**src/rtl/harry_pkg.sv**
```systemverilog
// Shared types for the Harry animation sequencer: sprite pose codes,
// controller states, counter width and the run-cycle advance helper.
package harry_pkg;

  localparam int HARRY_CNT_W = 6;

  typedef enum logic [3:0] {
    HARRY_STAND  = 4'd0,
    HARRY_JUMP   = 4'd1,
    HARRY_RUN1   = 4'd2,
    HARRY_RUN2   = 4'd3,
    HARRY_RUN3   = 4'd4,
    HARRY_RUN4   = 4'd5,
    HARRY_RUN5   = 4'd6,
    HARRY_VINE   = 4'd7,
    HARRY_CLIMB1 = 4'd8,
    HARRY_CLIMB2 = 4'd9
  } harry_pose_t;

  typedef enum logic [2:0] {
    CTRL_STAND,
    CTRL_RUN,
    CTRL_JUMP,
    CTRL_VINE,
    CTRL_CLIMB
  } harry_ctrl_t;

  // Run cycle is run1..run5 and wraps back to run1.
  function automatic harry_pose_t run_next(input harry_pose_t p);
    logic [3:0] nxt;
    nxt = p + 4'd1;
    if (p == HARRY_RUN5 || p < HARRY_RUN1) return HARRY_RUN1;
    return harry_pose_t'(nxt);
  endfunction

endpackage

```
**src/rtl/harry_step_timer.sv**
```systemverilog
// Tick-qualified modulo counter: counts 0..period-1 on enabled ticks and
// pulses wrap on the tick where it rolls over. clear wins over enable.
module harry_step_timer
  import harry_pkg::*;
(
  input  logic                   clk_i,
  input  logic                   rst_ni,
  input  logic                   tick_i,
  input  logic                   clear_i,
  input  logic                   enable_i,
  input  logic [HARRY_CNT_W-1:0] period_i,
  output logic                   wrap_o
);

  logic [HARRY_CNT_W-1:0] cnt_q, cnt_d;

  assign wrap_o = tick_i && !clear_i && enable_i &&
                  (cnt_q == (period_i - HARRY_CNT_W'(1)));

  always_comb begin
    cnt_d = cnt_q;
    if (tick_i) begin
      if (clear_i)       cnt_d = '0;
      else if (enable_i) cnt_d = wrap_o ? '0 : cnt_q + HARRY_CNT_W'(1);
    end
  end

  always_ff @(posedge clk_i or negedge rst_ni) begin
    if (!rst_ni) cnt_q <= '0;
    else         cnt_q <= cnt_d;
  end

endmodule

```
**src/rtl/harry_anim_ctrl.sv**
```systemverilog
// Harry pose sequencer: picks the sprite pose each frame tick from input and
// contact flags. Define HARRY_FACING_EN to add the facing_left mirror output.
module harry_anim_ctrl
  import harry_pkg::*;
#(
  parameter int STEP_FRAMES  = 4,
  parameter int JUMP_FRAMES  = 32,
  parameter int CLIMB_FRAMES = 8
) (
  input  logic       Clk,
  input  logic       Reset_n,
  input  logic       frame_tick,
  input  logic       move_left,
  input  logic       move_right,
  input  logic       jump_req,
  input  logic       climb_up,
  input  logic       climb_down,
  input  logic       on_ground,
  input  logic       on_vine,
  input  logic       on_ladder,
  output logic [3:0] harry_state,
  output logic       jumping
`ifdef HARRY_FACING_EN
  ,
  output logic       facing_left
`endif
);

  localparam int RUN_T   = 0;
  localparam int CLIMB_T = 1;

  harry_ctrl_t            state_q, state_d;
  harry_pose_t            pose_q, pose_d;
  logic [HARRY_CNT_W-1:0] jump_cnt_q, jump_cnt_d;
  logic                   run_arm_q, run_arm_d;
  logic                   jumping_q, jumping_d;
  logic [1:0]             tmr_clear, tmr_enable, tmr_wrap;

  logic one_dir, one_climb, jump_done, state_change, stay_run, stay_climb;

  assign one_dir      = move_left ^ move_right;
  assign one_climb    = climb_up ^ climb_down;
  assign jump_done    = on_ground && (jump_cnt_q >= HARRY_CNT_W'(JUMP_FRAMES - 1));
  assign state_change = (state_d != state_q);
  assign stay_run     = (state_q == CTRL_RUN) && (state_d == CTRL_RUN);
  assign stay_climb   = (state_q == CTRL_CLIMB) && (state_d == CTRL_CLIMB);

  // Only vine can interrupt a jump; landing re-evaluates run vs stand.
  always_comb begin
    state_d = state_q;
    if (frame_tick) begin
      if (on_vine)                      state_d = CTRL_VINE;
      else if (state_q == CTRL_JUMP) begin
        if (jump_done)                  state_d = one_dir ? CTRL_RUN : CTRL_STAND;
      end
      else if (on_ladder)               state_d = CTRL_CLIMB;
      else if (on_ground && jump_req)   state_d = CTRL_JUMP;
      else if (on_ground && one_dir)    state_d = CTRL_RUN;
      else                              state_d = CTRL_STAND;
    end
  end

  // The run timer skips the first tick after entry, so the first pose
  // change lands STEP_FRAMES ticks after that tick.
  assign tmr_clear             = {2{state_change}};
  assign tmr_enable[RUN_T]     = stay_run && run_arm_q;
  assign tmr_enable[CLIMB_T]   = stay_climb && one_climb;

  for (genvar gi = 0; gi < 2; gi++) begin : g_timer
    localparam int PERIOD = (gi == RUN_T) ? STEP_FRAMES : CLIMB_FRAMES;
    harry_step_timer u_timer (
      .clk_i    (Clk),
      .rst_ni   (Reset_n),
      .tick_i   (frame_tick),
      .clear_i  (tmr_clear[gi]),
      .enable_i (tmr_enable[gi]),
      .period_i (HARRY_CNT_W'(PERIOD)),
      .wrap_o   (tmr_wrap[gi])
    );
  end

  always_comb begin
    pose_d     = pose_q;
    jump_cnt_d = jump_cnt_q;
    run_arm_d  = run_arm_q;
    jumping_d  = jumping_q;
    if (frame_tick) begin
      run_arm_d = stay_run;
      jumping_d = (state_d == CTRL_JUMP);
      if (state_d != CTRL_JUMP)          jump_cnt_d = '0;
      else if (state_q != CTRL_JUMP)     jump_cnt_d = '0;
      else if (jump_cnt_q < HARRY_CNT_W'(JUMP_FRAMES))
                                         jump_cnt_d = jump_cnt_q + HARRY_CNT_W'(1);
      unique case (state_d)
        CTRL_STAND: pose_d = HARRY_STAND;
        CTRL_JUMP:  pose_d = HARRY_JUMP;
        CTRL_VINE:  pose_d = HARRY_VINE;
        CTRL_RUN: begin
          if (!stay_run)                pose_d = HARRY_RUN1;
          else if (tmr_wrap[RUN_T])     pose_d = run_next(pose_q);
        end
        CTRL_CLIMB: begin
          if (!stay_climb)              pose_d = HARRY_CLIMB1;
          else if (tmr_wrap[CLIMB_T])
            pose_d = (pose_q == HARRY_CLIMB1) ? HARRY_CLIMB2 : HARRY_CLIMB1;
        end
        default:                        pose_d = HARRY_STAND;
      endcase
    end
  end

  always_ff @(posedge Clk or negedge Reset_n) begin
    if (!Reset_n) begin
      state_q    <= CTRL_STAND;
      pose_q     <= HARRY_STAND;
      jump_cnt_q <= '0;
      run_arm_q  <= 1'b0;
      jumping_q  <= 1'b0;
    end else begin
      state_q    <= state_d;
      pose_q     <= pose_d;
      jump_cnt_q <= jump_cnt_d;
      run_arm_q  <= run_arm_d;
      jumping_q  <= jumping_d;
    end
  end

  assign harry_state = pose_q;
  assign jumping     = jumping_q;

`ifdef HARRY_FACING_EN
  logic facing_q;

  always_ff @(posedge Clk or negedge Reset_n) begin
    if (!Reset_n)                                    facing_q <= 1'b0;
    else if (frame_tick && move_left && !move_right) facing_q <= 1'b1;
    else if (frame_tick && move_right && !move_left) facing_q <= 1'b0;
  end

  assign facing_left = facing_q;
`endif

endmodule

```
**config.mk**
```make
export PLATFORM = asap7
export DESIGN_NAME = harry_anim_ctrl
export DESIGN_NICKNAME = d
export VERILOG_FILES = /design/src/rtl/harry_pkg.sv /design/src/rtl/harry_step_timer.sv /design/src/rtl/harry_anim_ctrl.sv
export SDC_FILE = /design/constraint.sdc
export NUM_CORES = 1
export LEC_CHECK = 0
export CAP_MARGIN = 5
export CORE_ASPECT_RATIO = 0.75
export CORE_MARGIN = 1.2
export CORE_UTILIZATION = 57
export CORNER = WC
export DETAILED_ROUTE_END_ITERATION = 16
export DONT_BUFFER_PORTS = 1
export PLACE_DENSITY = 0.83
export SYNTH_ARGS = -nofsm -noshare
export SYNTH_HDL_FRONTEND = slang
export SYNTH_HIERARCHICAL = 1
export SYNTH_MINIMUM_KEEP_SIZE = 0
export SYNTH_SLANG_ARGS = --single-unit
```
**constraint.sdc**
```tcl
# times in ps, capacitances in fF
create_clock -name Clk -period 716 [get_ports Clk]
set_clock_uncertainty 15 [all_clocks]
set_input_delay 71.6 -clock Clk [delete_from_list [all_inputs] [get_ports Clk]]
set_output_delay 71.6 -clock Clk [all_outputs]
set_load 2 [all_outputs]
```
==> flow_summary.yaml, run 1 <==
power:
  vdd.ir_drop.worst_v: 0.00105
  p_leak_nw: 344
  p_per_area_nw_per_um2: 2170
  finalPower_uw: 80.2
sta:
  drv_slew: 0
  period_needed_ps: 699
  maxSlewHeadroom: 0.443
  fin_crit_sh: 0.976
  worst_slack_ps: 17.0
  setup_viol: 0
  finalHoldViolCount: 0
  fmax_mhz: 1430
  hold_slack_ps: 6.27
  tightest_slew_ps: 178
  tns_ps: 0
global_route:
  grt.busiest_layer: "M2"
  use_m2: 0.159
  grt_pass1_vias: 2161
  overflow: 0
  m4_usage: 0.0202
  grt_pass1_wl_um: 910
  m3_usage: 0.137
  grt_usage: 0.0683
  grt_max_degree: 28
detailed_routing:
  vias: 2333
  drt_first_pass_iters: 4
  antenna_left: 0
  routedWlPerCell_um: 1.45
  postRouteWirelength_um: 524
  drtIter0Drc: 68
  drc: 0
  vias_per_cell: 6.46
critical_path:
  crit_required_ps: 755
  crit_path_end_kind: "flop"
  crit_path_start_kind: "flop"
  worstPathMaxFanout: 7
  cp_data_arrival_time_ps: 738
  crit_type: "flop to flop"
clock_tree:
  h-tree-depth: 1
  path_clk_slew_ps: 71
  clk_latency_ps: 77
  clk_path_buf_depth: 2
  cts_buffers: 3
  cts-root-buf: "BUFx2"
  cts_tree: "done"
  cts_num_sinks: 27
die:
  core_um2: 53.3
  die_h_um: 8.91
  rows: 23
  io_pins: 16
  fp.dieW_um: 11.1
  die-area_um2: 98.7
  initial_core_util: 0.604
placement:
  post_dp_cell_area_um2: 35.8
  place_congestion: 0.529
  hpwl_um: 411
  dp_slack_ps: 18.4
  io_buffers: 0
synthesis:
  synth_fa_ha_area_frac: 0
  synth_ff_type: "DFFASRHQNx1"
  synthSimpleGateAreaFrac: 0.264
  synth-seq-area-share: 0.318
  synth_comb_area_leader: "compound AO/OA/AOI/OAI gates"
  synth_seq_cells: 27
  synth_xor_xnor_area_share: 0.0697
  yosys_warnings: 34
  yosysUniqueCellTypes: 38
  synth_async_sr_flop_share: 1.00
  avgSynthCellArea_um2: 0.132
  netlist_instances: 243
  syn-cell-area_um2: 32.2
  synth-compound-area-share: 0.269
finish:
  n_antenna_cell: 0
  fillers: 269
  drive_above_1_share: 0.276
  areaGrowthSynthToFinish_pct: 14.9
  ff_latch_area_um2: 10.2
  final_nets: 327
  multiInputGateArea_um2: 19.4
  design_area_um2: 37.0
job:
  maxCapViolations: 0
run_status:
  status: "finished, final reports clean"
hold_path:
  min_path_type: "primary input to flop"
cell families after synthesis:
family,Yosys count
compound gates,71
xor+xnor,14
buf+inv,42
flops,27
other cells,4
simple gates,85
critical path: stages, from the launching register on:
cell and delay, ps:
DFFASRHQNx1 106, OR5x1 83, AND5x1 51, AOI211x1 33
NAND2x1 27, AO221x1 51, AO21x2 47, INVx1 17
AND3x1 47, OAI21x1 26, NOR3x1 25, OA31x2 64
AND4x2 57, AO21x2 25
cell usage in the layout, fill, tap and decap left out, types with 2 or more instances in the layout:
| master | count |
|---|---|
| XOR2x2 | 10 |
| TIEHIx1 | 32 |
| TIELOx1 | 31 |
| AO21x1 | 20 |
| AND2x2 | 10 |
| OR5x1 | 2 |
| AND4x2 | 3 |
| BUFx2 | 23 |
| OAI21x1 | 9 |
| OR4x2 | 3 |
| AOI21x1 | 2 |
| AND4x1 | 4 |
| OA31x2 | 4 |
| INVx1 | 31 |
| NOR3x1 | 9 |
| DFFASRHQNx1 | 27 |
| AO221x1 | 2 |
| OA21x2 | 4 |
| NOR2x1 | 10 |
| AND3x1 | 13 |
| AO32x1 | 6 |
| OR3x1 | 11 |
| OAI22x1 | 3 |
| AOI211x1 | 7 |
| NAND2x1 | 8 |
| OA211x2 | 4 |
| XNOR2x2 | 4 |
| OR2x2 | 9 |
| AO21x2 | 7 |
layer usage:
| layer | vias to the layer above | part of all wire | routed length (um) |
|---|---|---|---|
| M1 | 937 | - | - |
| M2 | 1253 | 0.38 | 199 |
| M3 | 130 | 0.49 | 257 |
| M4 | 13 | 0.10 | 53 |
| M5 | 0 | 0.027 | 14 |
| M6 | 0 | 0 | 0 |
| M7 | - | 0 | 0 |
layout make-up:
type                            count  share of cell area
Multi-Input combinational cell    170               0.525
Timing Repair Buffer               20              0.0394
Tap cell                           46              0.0363
Inverter                           31              0.0367
Clock buffer                        4              0.0114
Tie cell                           63              0.0745
Sequential cell                    27               0.277
Yosys cell counts (7+ instances only):
| cell | count | area, um^2 |
|---|---|---|
| AOI211x1 | 7 | 1.22 |
| AND3x1 | 13 | 1.14 |
| BUFx3 | 7 | 0.612 |
| NOR3x1 | 9 | 1.44 |
| NOR2x1 | 10 | 0.875 |
| OR2x2 | 9 | 0.787 |
| XOR2x2 | 10 | 1.60 |
| AND2x2 | 10 | 0.875 |
| INVx1 | 31 | 1.36 |
| NAND2x1 | 8 | 0.700 |
| OAI21x1 | 9 | 1.05 |
| OR3x1 | 11 | 0.962 |
| DFFASRHQNx1 | 27 | 10.2 |
| AO21x1 | 21 | 1.84 |
registers in the layout, summed over array words and instances (netlist names):
register,count
jumping,1
g_timer.u_timer/cnt_q,12
jump_cnt_q,6
harry_state,4
run_arm_q,1
state_q,3
stage by stage:
step,instances,util
CTS,354,0.684
global route,361,0.694
detailed placement,347,0.672
global placement,347,0.672
finish,361,0.694
floorplan,302,-
what timing repair did:
action,in CTS,in global routing
endpoints found under the setup margin,0,4
hold buffers,3,1
endpoints found under the hold margin,36,1
setup buffers,0,6
gates resized for setup,0,1
worst paths after layout:
check,from,to,slack [ps],depth (start not counted)
min in group asynchronous,Reset_n,jump_cnt_q[1],18,2
setup reg to reg,jump_cnt_q[2],harry_state[1],17,13
hold / removal,frame_tick,jump_cnt_q[5],6,3
setup / recovery,jump_cnt_q[2],harry_state[1],17,13
hold reg to reg,jumping,jumping,68,1
max in group asynchronous,Reset_n,jumping,619,2
power by group:
group	total [mW]	internal [mW]	leakage (nW)	switching, mW
logic	0.0338	0.0155	284	0.0179
registers	0.0278	0.0256	53.5	0.00221
clock network	0.0186	0.00802	7.07	0.0106
total	0.0802	0.0491	344	0.0307
(Power assumes the default switching activity.)
==> run 2, diff against run 1 <==
--- a/config.mk
+++ b/config.mk
@@ -5,7 +5,7 @@
 export SDC_FILE = /design/constraint.sdc
 export NUM_CORES = 1
 export LEC_CHECK = 0
-export CAP_MARGIN = 5
+export CAP_MARGIN = 10
 export CORE_ASPECT_RATIO = 0.75
 export CORE_MARGIN = 1.2
 export CORE_UTILIZATION = 57
==> constraint.sdc (replaced) <==
# times in ps, capacitances in fF
create_clock -name Clk -period 716 [get_ports Clk]
set_clock_uncertainty 15 [all_clocks]
set_input_delay 71.6 -clock Clk [delete_from_list [all_inputs] [get_ports Clk]]
set_output_delay 71.6 -clock Clk [all_outputs]
set_load 10 [all_outputs]
==> flow_summary.yaml, run 2 (same netlist as run 1, synthesis figures left out) <==
run_status:
  status: "finished, final reports clean"
sta:
  tightest_slew_ps: 201
  maxSlewHeadroom: 0.372
  fin_crit_sh: 0.971
  setup_viol: 0
  finalHoldViolCount: 0
  fmax_mhz: 1440
  period_needed_ps: 695
  drv_slew: 0
  hold_slack_ps: 3.78
  tns_ps: 0
critical_path:
  worstPathMaxFanout: 7
  crit_path_start_kind: "flop"
  crit_path_end_kind: "flop"
  crit_type: "flop to flop"
  cp_data_arrival_time_ps: 733
  crit_required_ps: 754
  worstRegToRegCells: 13
hold_path:
  hold-path-cell-count: 3
  min_path_type: "primary input to flop"
global_route:
  grt_max_degree: 28
  grt_usage: 0.0674
  grt_pass1_vias: 2124
  overflow: 0
  grt_pass1_wl_um: 896
finish:
  drive_above_1_share: 0.285
  largest_register_ff_count: 12
  n_antenna_cell: 0
  final_nets: 328
  fin_cells: 362
  mostFrequentLayoutCell: "TIEHIx1"
  top_register: "g_timer.u_timer/cnt_q"
  mostFrequentLayoutCells: "32 x TIEHIx1, 31 x INVx1, 31 x TIELOx1, 27 x DFFASRHQNx1, 23 x BUFx2"
  areaGrowthSynthToFinish_pct: 15.8
  utilization: 0.699
detailed_routing:
  vias_per_cell: 6.39
  drc: 0
  drtIter0Drc: 54
  vias: 2314
  postRouteWirelength_um: 524
  routedWlPerCell_um: 1.45
  drt_first_pass_iters: 3
  antenna_left: 0
clock_tree:
  cts_tree: "done"
  cts_buffers: 3
  path_clk_slew_ps: 72
  clk_path_buf_depth: 2
  clk_latency_ps: 78
  cts-root-buf: "BUFx2"
  h-tree-depth: 1
  cts_num_sinks: 27
placement:
  io_buffers: 0
  dp_cells: 348
  place_congestion: 0.542
  hpwl_um: 411
die:
  die_h_um: 8.91
  initial_core_util: 0.604
  io_pins: 16
  rows: 23
  die-area_um2: 98.7
  fp.dieW_um: 11.1
  core_um2: 53.3
power:
  vdd.ir_drop.worst_v: 0.000833
  finalPower_uw: 84.3
  p_per_area_nw_per_um2: 2260
  p_leak_nw: 348
job:
  maxCapViolations: 0
run 2: cell count changes in the layout (fill, tap and decap cells not counted):
cell	before	now
AND3x1	13	12
AND3x2	0	1
AND5x1	1	0
AND5x2	0	1
BUFx3	0	1
run 2: power by group:
group | switching, mW | total (mW) | internal (mW)
Clock | 0.0105 | 0.0185 | 0.00802
Sequential | 0.00236 | 0.0280 | 0.0256
Combinational | 0.0216 | 0.0378 | 0.0159
Total | 0.0345 | 0.0843 | 0.0495
run 2: worst paths after layout:
| check | startpoint | end | slack (ps) |
|---|---|---|---|
| worst max-delay path | state_q[0] | harry_state[2] | 21 |
| worst min-delay path | frame_tick | jump_cnt_q[5] | 4 |
| worst max register to register | state_q[0] | harry_state[2] | 21 |
| worst min register to register | jumping | jumping | 96 |
| max in group asynchronous | Reset_n | g_timer[0].u_timer/cnt_q[5] | 618 |
| min in group asynchronous | Reset_n | jump_cnt_q[5] | 20 |
run 2: per-stage QoR:
stage | setup slack [ps] | area, um^2
after floorplan | 0.450 | 34.8
after global placement | 24.3 | 35.9
after detailed placement | 20.8 | 35.9
after CTS | 9.75 | 36.6
after global routing | -1.55 | 37.3
final | 21.0 | 37.3
run 2: worst max-delay path: stages (launching register included):
cell         delay (ps)
DFFASRHQNx1         138
INVx1                39
OA33x2               68
OA31x2               42
OAI21x1              29
AO221x1              45
AO21x2               41
INVx1                15
AND3x1               31
OAI21x1              21
NOR3x1               34
OR4x2                86
NAND2x1              31
OA21x2               36
run 2: area by class of cell:
class	instances	area (um^2)
multi-input combinational	170	19.6
clock buffer	4	0.423
fill	287	16.1
tap	46	1.34
inverter	31	1.36
sequential	27	10.2
tie	63	2.76
timing repair buffer	21	1.55
run 2: repair_timing:
item | 4_1_cts | 5_1_grt
setup buffers | 0 | 6
hold endpoints to repair | 36 | 0
endpoints found under the setup margin | 0 | 4
hold buffers | 4 | 0
gates resized for setup | 0 | 3
run 2: metal layers:
layer	GRT usage	vias to the layer above	wire length, um
M7	0	-	0
M4	0.0170	14	45
M6	0	0	0
M1	-	939	-
M2	0.160	1230	214
M5	0.0161	0	14
M3	0.134	131	250
